[src/rtl/jogador_automatico.sv]
// Automatic player for the memory game: captures the shown LED sequence and replays it on botoes.
// Optional macro JOGADOR_FALHA_EN corrupts the last press of round FALHA_RODADA.
module jogador_automatico #(
  parameter int unsigned DEPTH        = 16,
  parameter int unsigned START_DELAY  = 10,
  parameter int unsigned PRESS_CYCLES = 10,
  parameter int unsigned GAP_CYCLES   = 10,
  parameter int unsigned FALHA_RODADA = 3
) (
  input  logic                     clock,
  input  logic                     reset,
  input  logic                     habilitar,
  input  logic [3:0]               leds,
  input  logic                     mostra_leds,
  input  logic                     pronto,
  output logic [3:0]               botoes,
  output logic                     ocupado,
  output logic [$clog2(DEPTH):0]   num_jogadas,
  output logic                     erro,
  output logic [3:0]               db_estado
);
  localparam int unsigned IW = $clog2(DEPTH);
  localparam int unsigned CW = IW + 1;
`ifdef JOGADOR_FALHA_EN
  localparam bit FalhaEn = 1'b1;
`else
  localparam bit FalhaEn = 1'b0;
`endif

  typedef enum logic [3:0] {
    StOcioso    = 4'd0,
    StAguarda   = 4'd1,
    StCaptura   = 4'd2,
    StEspera    = 4'd3,
    StPressiona = 4'd4,
    StSolta     = 4'd5,
    StFim       = 4'd6
  } estado_e;

  estado_e        state_q, state_d;
  logic [3:0]     leds_prev_q;
  logic           mostra_prev_q;
  logic [CW-1:0]  cnt_q, cnt_d;
  logic [CW-1:0]  idx_q, idx_d;
  logic [CW-1:0]  rodada_q, rodada_d;
  logic [15:0]    delay_q, delay_d;
  logic           erro_q, erro_d;
  logic [3:0]     botoes_q, botoes_d;
  logic [3:0]     buf_q [DEPTH];

  logic           wr_en;
  logic [IW-1:0]  wr_idx;
  logic           nova;
  logic           one_hot;
  logic           mostra_sobe;
  logic           falha;
  logic [3:0]     press;

  always_comb begin
    state_d     = state_q;
    cnt_d       = cnt_q;
    idx_d       = idx_q;
    rodada_d    = rodada_q;
    erro_d      = erro_q;
    botoes_d    = 4'b0;
    wr_en       = 1'b0;
    wr_idx      = cnt_q[IW-1:0];
    falha       = 1'b0;
    press       = 4'b0;
    nova        = (leds != 4'b0) && (leds_prev_q == 4'b0);
    one_hot     = $onehot(leds);
    mostra_sobe = mostra_leds && !mostra_prev_q;

    if (state_q == StOcioso) rodada_d = '0;

    if (pronto) begin
      state_d = StFim;
    end else if (!habilitar) begin
      state_d = StOcioso;
    end else begin
      unique case (state_q)
        StOcioso: state_d = StAguarda;
        StAguarda: begin
          if (mostra_leds) begin
            state_d = StCaptura;
            cnt_d   = '0;
            if (nova) begin
              wr_en  = 1'b1;
              wr_idx = '0;
              cnt_d  = CW'(1);
              if (!one_hot) erro_d = 1'b1;
            end
          end
        end
        StCaptura: begin
          if (nova) begin
            if (cnt_q == CW'(DEPTH)) begin
              erro_d = 1'b1;
            end else begin
              wr_en = 1'b1;
              cnt_d = cnt_q + CW'(1);
              if (!one_hot) erro_d = 1'b1;
            end
          end
          if (!mostra_leds) begin
            if (cnt_d == '0) begin
              state_d = StAguarda;
            end else begin
              state_d  = StEspera;
              rodada_d = rodada_q + CW'(1);
            end
          end
        end
        StEspera: begin
          if (mostra_sobe) begin
            state_d = StCaptura;
            cnt_d   = '0;
          end else if (delay_q == 16'(START_DELAY)) begin
            state_d = StPressiona;
            idx_d   = '0;
          end
        end
        StPressiona: begin
          if (mostra_sobe) begin
            state_d = StCaptura;
            cnt_d   = '0;
          end else if (delay_q == 16'(PRESS_CYCLES - 1)) begin
            state_d = StSolta;
          end
        end
        StSolta: begin
          if (mostra_sobe) begin
            state_d = StCaptura;
            cnt_d   = '0;
          end else if (delay_q == 16'(GAP_CYCLES - 1)) begin
            idx_d   = idx_q + CW'(1);
            state_d = (idx_q + CW'(1) == cnt_q) ? StAguarda : StPressiona;
          end
        end
        StFim: state_d = StFim;
        default: state_d = StOcioso;
      endcase
    end

    // The round counter is bumped on entry to ESPERA, so the round being replayed is rodada_q-1.
    if (state_d == StPressiona) begin
      press = buf_q[idx_d[IW-1:0]];
      falha = FalhaEn && (rodada_q - CW'(1) == CW'(FALHA_RODADA)) && (idx_d + CW'(1) == cnt_q);
      botoes_d = falha ? {press[2:0], press[3]} : press;
    end

    delay_d = (state_d != state_q) ? 16'd0 : delay_q + 16'd1;
  end

  always_ff @(posedge clock or posedge reset) begin
    if (reset) begin
      state_q       <= StOcioso;
      leds_prev_q   <= 4'b0;
      mostra_prev_q <= 1'b0;
      cnt_q         <= '0;
      idx_q         <= '0;
      rodada_q      <= '0;
      delay_q       <= 16'd0;
      erro_q        <= 1'b0;
      botoes_q      <= 4'b0;
    end else begin
      state_q       <= state_d;
      leds_prev_q   <= leds;
      mostra_prev_q <= mostra_leds;
      cnt_q         <= cnt_d;
      idx_q         <= idx_d;
      rodada_q      <= rodada_d;
      delay_q       <= delay_d;
      erro_q        <= erro_d;
      botoes_q      <= botoes_d;
    end
  end

  always_ff @(posedge clock) begin
    if (wr_en) buf_q[wr_idx] <= leds;
  end

  assign botoes      = botoes_q;
  assign num_jogadas = cnt_q;
  assign erro        = erro_q;
  assign db_estado   = state_q;
  assign ocupado     = state_q inside {StCaptura, StEspera, StPressiona, StSolta};

endmodule

[config.mk]
export PLATFORM = asap7
export DESIGN_NAME = jogador_automatico
export DESIGN_NICKNAME = d
export VERILOG_FILES = /design/src/rtl/jogador_automatico.sv
export SDC_FILE = /design/constraint.sdc
export NUM_CORES = 1
export LEC_CHECK = 0
export ABC_CLOCK_PERIOD_IN_PS = 1265
export BUFFER_PORTS_ARGS = -buffer_cell BUFx2_ASAP7_75t_R
export CAP_MARGIN = 5
export CORE_ASPECT_RATIO = 0.8
export CORE_MARGIN = 1
export CORE_UTILIZATION = 55
export CORNER = TC
export CTS_CLUSTER_DIAMETER = 8
export CTS_CLUSTER_SIZE = 40
export DETAILED_ROUTE_END_ITERATION = 8
export GPL_TIMING_DRIVEN = 0
export PLACE_DENSITY = 0.74
export SKIP_CTS_REPAIR_TIMING = 1
export SYNTH_ARGS = -nofsm -noshare
export SYNTH_HDL_FRONTEND = slang
export SYNTH_SLANG_ARGS = --single-unit
[constraint.sdc]
# times in ps, capacitances in fF
create_clock -name clock -period 1265 [get_ports clock]
set_input_delay 126.5 -clock clock [delete_from_list [all_inputs] [get_ports clock]]
set_output_delay 126.5 -clock clock [all_outputs]
set_load 1 [all_outputs]
==> results of run 1 <==
==> stage by stage <==
stage	utilization	area (um^2)	total power [uW]
after global placement	0.601	89.1	114
final	0.617	91.4	165
after CTS	0.617	91.4	165
after floorplan	-	85.1	109
after detailed placement	0.604	89.4	114
after global routing	0.617	91.4	169
==> layer usage <==
layer	vias up	global-route usage	wire, um
M7	-	0	0
M6	0	0	0
M5	0	0.0202	28
M4	28	0.0277	183
M3	392	0.181	731
M2	3247	0.259	678
M1	2218	-	-
==> state kept, by name (all words and copies together) (netlist names) <==
register and cells:
delay_q 16, idx_q 5, leds_prev_q 4, num_jogadas 5, db_estado 3, buf_q 64
erro 1, botoes 4, mostra_prev_q 1
==> worst max-delay path: cells and delay by family (launching register included) <==
kind | cells | cell delay [ps]
buffers and inverters | 2 | 72
AND/OR/NAND/NOR | 4 | 158
flip-flops | 1 | 79
AO/OA/AOI/OAI | 4 | 136
==> cell usage in the layout, fill, tap and decap left out, drive strengths merged, types with 3 or more instances in the layout <==
master and n:
OAI22 3, DFFASRHQN 39, BUF 78, NAND3 3, AND3 28, INV 39
OR4 7, AO32 6, OR5 3, OA211 6, OAI21 18, OR2 6
AO21 60, NAND2 45, NOR2 56, AND4 16, XOR2 11, AOI22 5
OA21 37, AO22 3, XNOR2 5, AND5 8, AND2 34, AOI21 21
TIEHI 39, DFFHQN 64, AOI221 7, AOI211 3, OR3 24
==> area by class of cell <==
| cell class | instances | area [um^2] |
|---|---|---|
| buffer | 43 | 3.69 |
| clock buffer | 11 | 1.27 |
| clock inverter | 5 | 0.685 |
| fill | 821 | 56.8 |
| inverter | 35 | 1.57 |
| multi-input combinational | 425 | 44.7 |
| sequential | 103 | 33.4 |
| tap | 80 | 2.33 |
| tie | 40 | 1.75 |
| timing repair buffer | 24 | 1.95 |
==> final timing paths <==
kind                       cells past startpoint        endpoint
min in group asynchronous                      2     delay_q[15]
max in group asynchronous                      4        idx_q[1]
hold reg to reg                                1            erro
setup / recovery                              10       botoes[2]
setup reg to reg                              10       botoes[2]
hold / removal                                 1  leds_prev_q[0]
==> cell families after synthesis <==
group	Yosys count
compound gates	175
xor+xnor	16
fa+ha+maj	2
buf+inv	78
flops	103
other cells	2
simple gates	232
==> where the power goes <==
| part | internal (uW) | total, uW | switching, uW |
|---|---|---|---|
| logic | 10.8 | 24.6 | 13.8 |
| clock network | 20.5 | 53.9 | 33.4 |
| registers | 84.7 | 86.4 | 1.64 |
==> impl_results.md, run 1 <==
* Number of remaining DRC errors at 0
* Max-slew violations at 0
* Main synth FF type: DFFHQNx1
* Post-synthesis adder-cell area fraction at 0.00314
* CP endpoint kind: register
* Complex-gate fraction of the synthesized area at 0.235
* H-tree levels at 3
* CP most frequent cell: AOI221x1
* Routed Antenna Nets at 0
* LEAKAGE at 0.0835 uW
* Cell taking the most area after synthesis: DFFHQNx1
* Period utilization at 0.380
* Simple-gate area share of the yosys netlist at 0.266
* Worst clock skew at 6.60 ps
* Top area cells in the synthesized netlist: DFFHQNx1 22%, DFFASRHQNx1 18%, AO21x1 6.3%, NOR2x1 5.7%, NAND2x1 4.7%
* Final hold vios at 0
* Synth Cell Area at 83.5 um^2
* Synth-to-Final Area Change at 9.47%
* Hold WS at 53.7 ps
* Syn avg cell area at 0.137 um^2
* Max Root-Sink Buffers at 2
* Starting Density at 0.563
* Relative slew slack at 0.674
* TritonCTS clock tree: done
* I/O pins at 24
* DR iter-0 viols at 161
* Setup tns final at 0 ps
* Syn Inst Count at 608
* Clock slew seen by the registers of the worst setup and hold paths at 31 ps
* Flop-to-flop setup slack at 785 ps
* Total global-route track usage at 0.0994
* Run status: finished clean
* Largest family of logic cells by synthesized area: simple AND/OR/NAND/NOR gates
* Num CTS Buffers at 9
* First-pass GRT wire length at 2590 um
* Hold Startpoint: leds[0]
* Final WL at 1620 um
* Slew @ Worst Pin at 104 ps
* Setup slack after layout at 785 ps
* Crit path arrival time at 528 ps
* Max-cap violations at 0
* Post-synth top cells: 64 x DFFHQNx1, 60 x AO21x1, 54 x NOR2x1
* Die Wd at 15.8 um
* Total grt overflow at 0
* # setup viols final at 0
* Yosys reg bits at 103
* Setup CP Type: register to register
* # nets final at 690
* Largest net degree at the start of global routing at 18
* Most frequent cell after synthesis: DFFHQNx1
* Worst setup path start: delay_q[5]
* Drt pass-1 iters at 4
* I/O Buffers at 22
* Critical R2R Launch: delay_q[5]
* Hold WC Path Type: primary input to register
* Die height at 13.0 um
* Vias in the first global route at 5,220
* RD Place Congestion at 0.595
* Cell row count at 40
* Yosys warns at 1
* CP required at 1313 ps
* Vias per cell at 7.68
* Worst vdd ir at 0.989 mV
* Clock root cell: BUFx4
* Worst-path fanout max at 10
* DR WL/cell at 2.11 um
* Crit-path cells: AND4x1 -> AND2x2 -> AND3x1 -> AOI221x1 -> NOR2x2 -> INVx2 -> BUFx3 -> AOI21x1 -> AOI221x1 -> OAI22x1
* Placed cells at 750
* Post-DP HPWL at 1220 um
* Inserted Diodes at 0
* Worst setup SP type: register
* XOR/XNOR Fraction of Synth Area at 0.0309
* Ys async rst share at 0.379
* Post-place setup slack at 751 ps
* Crit path time final at 480 ps
* Post-route insts no fill at 766
* Synth cell types at 47
* Seq/Total Area, Yosys at 0.401
* Fmax at 2080 MHz
* RSZ-0062 raised after global routing: false
* Power per standard cell area at 1800 mW/mm^2
* Latest clock arrival within the worst-skew pair at 70 ps
* Max stage delay on crit path at 79 ps
* Post-synth top area share at 0.224
* Clock sinks at 103
* Die area at 205 um^2
* Via Count at 5,885
* Share of layout cells above drive strength 1 at 0.286
* CP max stage cell: DFFASRHQNx1
* Core Area at 148 um^2
Power figures use the tool's default switching activity.
==> run 2, diff against run 1 <==
- ABC_CLOCK_PERIOD_IN_PS: 1265 -> 475
- clock period: 1265 -> 475 ps (I/O delays scaled with it)
==> run 2 against run 1 <==
Via count rose by 1.1%. Combinational power rose to 2.9 times the previous value. First-iteration DRC count shrank 29%. Routed wire length increased by 0.56%. Worst setup slack worse by 770 ps. Final cell count grew 2.1%. Critical path type unchanged. Largest power group unchanged.
==> impl_results.md, run 2 (synthesized netlist as in run 1, its figures left out) <==
* Total global-route track usage at 0.0994
* I/O pins at 24
* Core Area at 148 um^2
* Via Count at 5,951
* Die area at 205 um^2
* CP required at 529 ps
* Starting Density at 0.563
* Slew @ Worst Pin at 91.0 ps
* Max-cap violations at 0
* Max FFs per register at 64
* Crit-path cells: OR4x1 -> OR2x2 -> OR3x1 -> OR3x1 -> OR3x1 -> OR3x1 -> OR3x1 -> XOR2x2 -> AND2x4
* Worst clock skew at 6.31 ps
* DR WL/cell at 2.08 um
* Post-DP HPWL at 1220 um
* # setup viols final at 0
* Worst-path fanout max at 6
* RD Place Congestion at 0.595
* LEAKAGE at 0.0853 uW
* Setup slack after layout at 12.7 ps
* WL M3 at 737 um
* Top flop regs: buf_q x64, delay_q x16
* Hold WC Path Type: primary input to async pin
* CP max stage cell: DFFASRHQNx1
* Crit path time final at 462 ps
* Setup CP Type: register to register
* I/O Buffers at 22
* Die height at 13.0 um
* Clock sinks at 103
* Die Wd at 15.8 um
* RSZ-0062 raised after global routing: false
* Worst setup path start: delay_q[1]
* Vias in the first global route at 5,220
* Fmax at 2160 MHz
* Storage element area at 33.4 um^2
* Power per standard cell area at 4790 mW/mm^2
* WL M4 at 182 um
* Number of remaining DRC errors at 0
* CP endpoint kind: register
* Setup tns final at 0 ps
* M2 WL at 681 um
* Latest clock arrival within the worst-skew pair at 69 ps
* Run status: finished clean
* Critical R2R Launch: delay_q[1]
* Fill cell total of the finished layout at 812
* CP most frequent cell: OR3x1
* First-pass GRT wire length at 2590 um
* DR iter-0 viols at 114
* Inserted Diodes at 0
* # nets final at 706
* Flop-to-flop setup slack at 13 ps
* Crit path arrival time at 516 ps
* Cell row count at 40
* Routed Antenna Nets at 0
* Commonest non-fill, non-tap cell in the layout: DFFHQNx1
* Largest net degree at the start of global routing at 18
* Worst vdd ir at 2.63 mV
* Worst setup SP type: register
* Drt pass-1 iters at 4
* Final hold vios at 0
* H-tree levels at 3
* Multi-input gate area at 44.7 um^2
* Most frequent cells in the layout: 64 x DFFHQNx1, 62 x BUFx2, 60 x AO21x1
* Total grt overflow at 0
* Share of layout cells above drive strength 1 at 0.302
* Clock root cell: BUFx4
* Synth-to-Final Area Change at 11.0%
* Vias per cell at 7.61
* Max-slew violations at 0
* Largest Register: buf_q
* Max stage delay on crit path at 83 ps
* Max Root-Sink Buffers at 2
* Clock slew seen by the registers of the worst setup and hold paths at 31 ps
* Num CTS Buffers at 9
* Relative slew slack at 0.716
* Post-place setup slack at 9.39 ps
* Period utilization at 0.973
* TritonCTS clock tree: done
* Final WL at 1630 um
-- run 2: cell count changes in the layout (fill, tap and decap cells not counted), sizes merged --
cell / before / now
BUF: 78 / 94
-- run 2: where the power goes --
group	total, uW	switching, uW	internal, uW	leakage [uW]
logic	70.9	38.6	32.2	0.0636
clock network	144	89.0	54.6	0.00213
registers	229	3.43	226	0.0195
-- run 2: layout make-up --
| cell class | count | share of cell area |
|---|---|---|
| flip-flops and latches | 103 | 0.361 |
| plain buffers | 43 | 0.0398 |
| well taps | 80 | 0.0252 |
| inverters | 35 | 0.0170 |
| multi-input cells | 425 | 0.482 |
| repair buffers | 40 | 0.0351 |
| tie cells | 40 | 0.0189 |
| clock inverters | 5 | 0.00739 |
| clock buffers | 11 | 0.0137 |
-- run 2: layer usage --
| metal | vias to the layer above | track usage | part of all wire |
|---|---|---|---|
| M7 | - | 0 | 0 |
| M6 | 0 | 0 | 0 |
| M5 | 0 | 0.0202 | 0.017 |
| M4 | 30 | 0.0277 | 0.11 |
| M3 | 369 | 0.181 | 0.45 |
| M2 | 3302 | 0.259 | 0.42 |
| M1 | 2250 | - | - |
-- run 2: final timing paths --
| kind | depth (start not counted) | endpoint |
|---|---|---|
| setup / recovery | 9 | delay_q[15] |
| hold / removal | 3 | delay_q[15] |
| setup reg to reg | 9 | delay_q[15] |
| hold reg to reg | 1 | erro |
| max in group asynchronous | 5 | idx_q[1] |
| min in group clock | 3 | leds_prev_q[2] |
-- run 2: stage by stage --
stage	util	hold WS [ps]	instances	power, uW	area, um^2
after floorplan	-	37.1	646	291	85.1
after global placement	0.601	53.9	748	302	89.1
after detailed placement	0.604	54.3	750	304	89.4
after CTS	0.617	-26.1	766	440	91.4
after global routing	0.626	4.60	782	455	92.7
final	0.626	8.30	782	443	92.7
-- run 2: critical path: cells and delay by family, from the launching register on --
family / cells / cell delay [ps]
xor gates and xnor gates: 1 / 37
DFF: 1 / 83
and+or+nand+nor: 8 / 324
==> run 3, diff against run 2 <==
- CORE_ASPECT_RATIO: 0.8 -> unset
==> run 3 against run 2 <==
Via count fell by 1.8%. Final cell count rose by 0.77%. Routed wire length fell by 0.86%. Critical path depth did not move. Combinational power fell by 6.3%. Clock power fell by 6%. Critical endpoint unchanged.
==> impl_results.md, run 3 (synthesized netlist as in run 1, its figures left out) <==
* Run status: finished clean
* Setup CP Type: register to register
* Max-slew violations at 0
* Most frequent cells in the layout: 64 x DFFHQNx1, 62 x BUFx2, 60 x AO21x1
* Setup slack after layout at 9.07 ps
* Num CTS Buffers at 9
* DR WL/cell at 2.05 um
* Fmax at 2150 MHz
* M2 WL at 663 um
* Routed Antenna Nets at 0
* Worst setup path start: delay_q[0]
* Cell row count at 45
* Core Area at 149 um^2
* Clock root cell: BUFx4
* H-tree levels at 3
* CP required at 531 ps
* Number of remaining DRC errors at 0
* First-pass GRT wire length at 2550 um
* # nets final at 702
* Die Wd at 14.3 um
* Inserted Diodes at 0
* Crit-path cells: OR4x1 -> OR2x2 -> OR3x1 -> OR3x1 -> OR3x1 -> OR3x1 -> OR3x1 -> XOR2x2 -> AND2x4
* RD Place Congestion at 0.589
* Max Used Layer: M5
* Slew @ Worst Pin at 134 ps
* Critical R2R Launch: delay_q[0]
* Hold WS at 5.11 ps
* Worst clock skew at 5.90 ps
* Synth-to-Final Area Change at 10.7%
* Post-place setup slack at 11.4 ps
* Fill cell total of the finished layout at 805
* Drt pass-1 iters at 5
* Total grt overflow at 0
* I/O pins at 24
* Die height at 14.3 um
* Top flop regs: buf_q x64, delay_q x16
* Latest clock arrival within the worst-skew pair at 69 ps
* Via Count at 5,845
* Share of layout cells above drive strength 1 at 0.298
* Relative slew slack at 0.581
* Vias in the first global route at 5,140
* # setup viols final at 0
* CP most frequent cell: OR3x1
* Final hold vios at 0
* Worst-path fanout max at 7
* Largest net degree at the start of global routing at 17
* Largest Register: buf_q
* Crit path arrival time at 522 ps
* Max-cap violations at 0
* CP max stage cell: DFFASRHQNx1
* Worst setup SP type: register
* LEAKAGE at 0.0843 uW
* Worst vdd ir at 2.03 mV
* Worst Reg-to-Reg Cells at 9
* CP endpoint kind: register
* DR iter-0 viols at 142
* Setup tns final at 0 ps
* Starting Density at 0.560
* Vias per cell at 7.42
* I/O Buffers at 22
* Total global-route track usage at 0.0961
* Max FFs per register at 64
* Die area at 205 um^2
* TritonCTS clock tree: done
* WL M4 at 148 um
* Power per standard cell area at 4680 mW/mm^2
* Max stage delay on crit path at 89 ps
* Final WL at 1620 um
* Clock slew seen by the registers of the worst setup and hold paths at 32 ps
* RSZ-0062 raised after global routing: false
* Max Root-Sink Buffers at 2
* Crit path time final at 466 ps
* Hold WC Path Type: primary input to async pin
* Period utilization at 0.981
* Commonest non-fill, non-tap cell in the layout: DFFHQNx1
* Post-DP HPWL at 1180 um
* Clock sinks at 103
* WL M3 at 777 um
[run 3: cell types whose count changed in the layout (fill, tap and decap cells not counted)]
cell and delta:
BUFx3 -2, BUFx4f +2, BUFx6f -1, BUFx8 -2
INVx2 +1, INVx4 -1, INVx5 -1
[run 3: through the flow]
stage	area, um^2	total power [uW]	std cells	util
after CTS	91.5	433	776	0.614
after global routing	92.4	445	788	0.620
after global placement	89.4	302	758	0.600
after floorplan	85.1	291	646	-
after detailed placement	89.7	304	760	0.602
final	92.4	433	788	0.620
[run 3: worst paths after layout]
check / endpoint / slack (ps)
setup / recovery: delay_q[15] / 9
hold / removal: delay_q[14] / 5
setup reg to reg: delay_q[15] / 9
hold reg to reg: erro / 59
max in group asynchronous: idx_q[1] / 382
min in group clock: leds_prev_q[2] / 12
[run 3: final cells by class]
| class | instances | area [um^2] | area share |
|---|---|---|---|
| multi-input combinational | 425 | 44.7 | 0.484 |
| sequential | 103 | 33.4 | 0.362 |
| buffer | 43 | 3.69 | 0.0399 |
| timing repair buffer | 36 | 2.86 | 0.0309 |
| tap | 90 | 2.62 | 0.0284 |
| tie | 40 | 1.75 | 0.0189 |
| inverter | 35 | 1.57 | 0.0170 |
| clock buffer | 12 | 1.22 | 0.0133 |
| clock inverter | 4 | 0.554 | 0.00600 |
[run 3: critical path, delay by kind of cell, from the launching register on]
family	cells	cell delay, ps
AND/OR/NAND/NOR	8	325
flip-flops	1	89
XOR/XNOR	1	37
[run 3: report_power, final]
part	leakage, uW	total (uW)	internal (uW)	switching [uW]
logic	0.0629	66.4	29.8	36.5
clock network	0.00181	136	48.4	88.0
registers	0.0195	230	226	4.34
total	0.0843	433	304	129
[run 3: routing by layer]
layer  vias up  GRT usage
M6           0          0
M3         337      0.180
M5           0     0.0259
M1        2243          -
M2        3239      0.244
M7           -          0
M4          26     0.0197
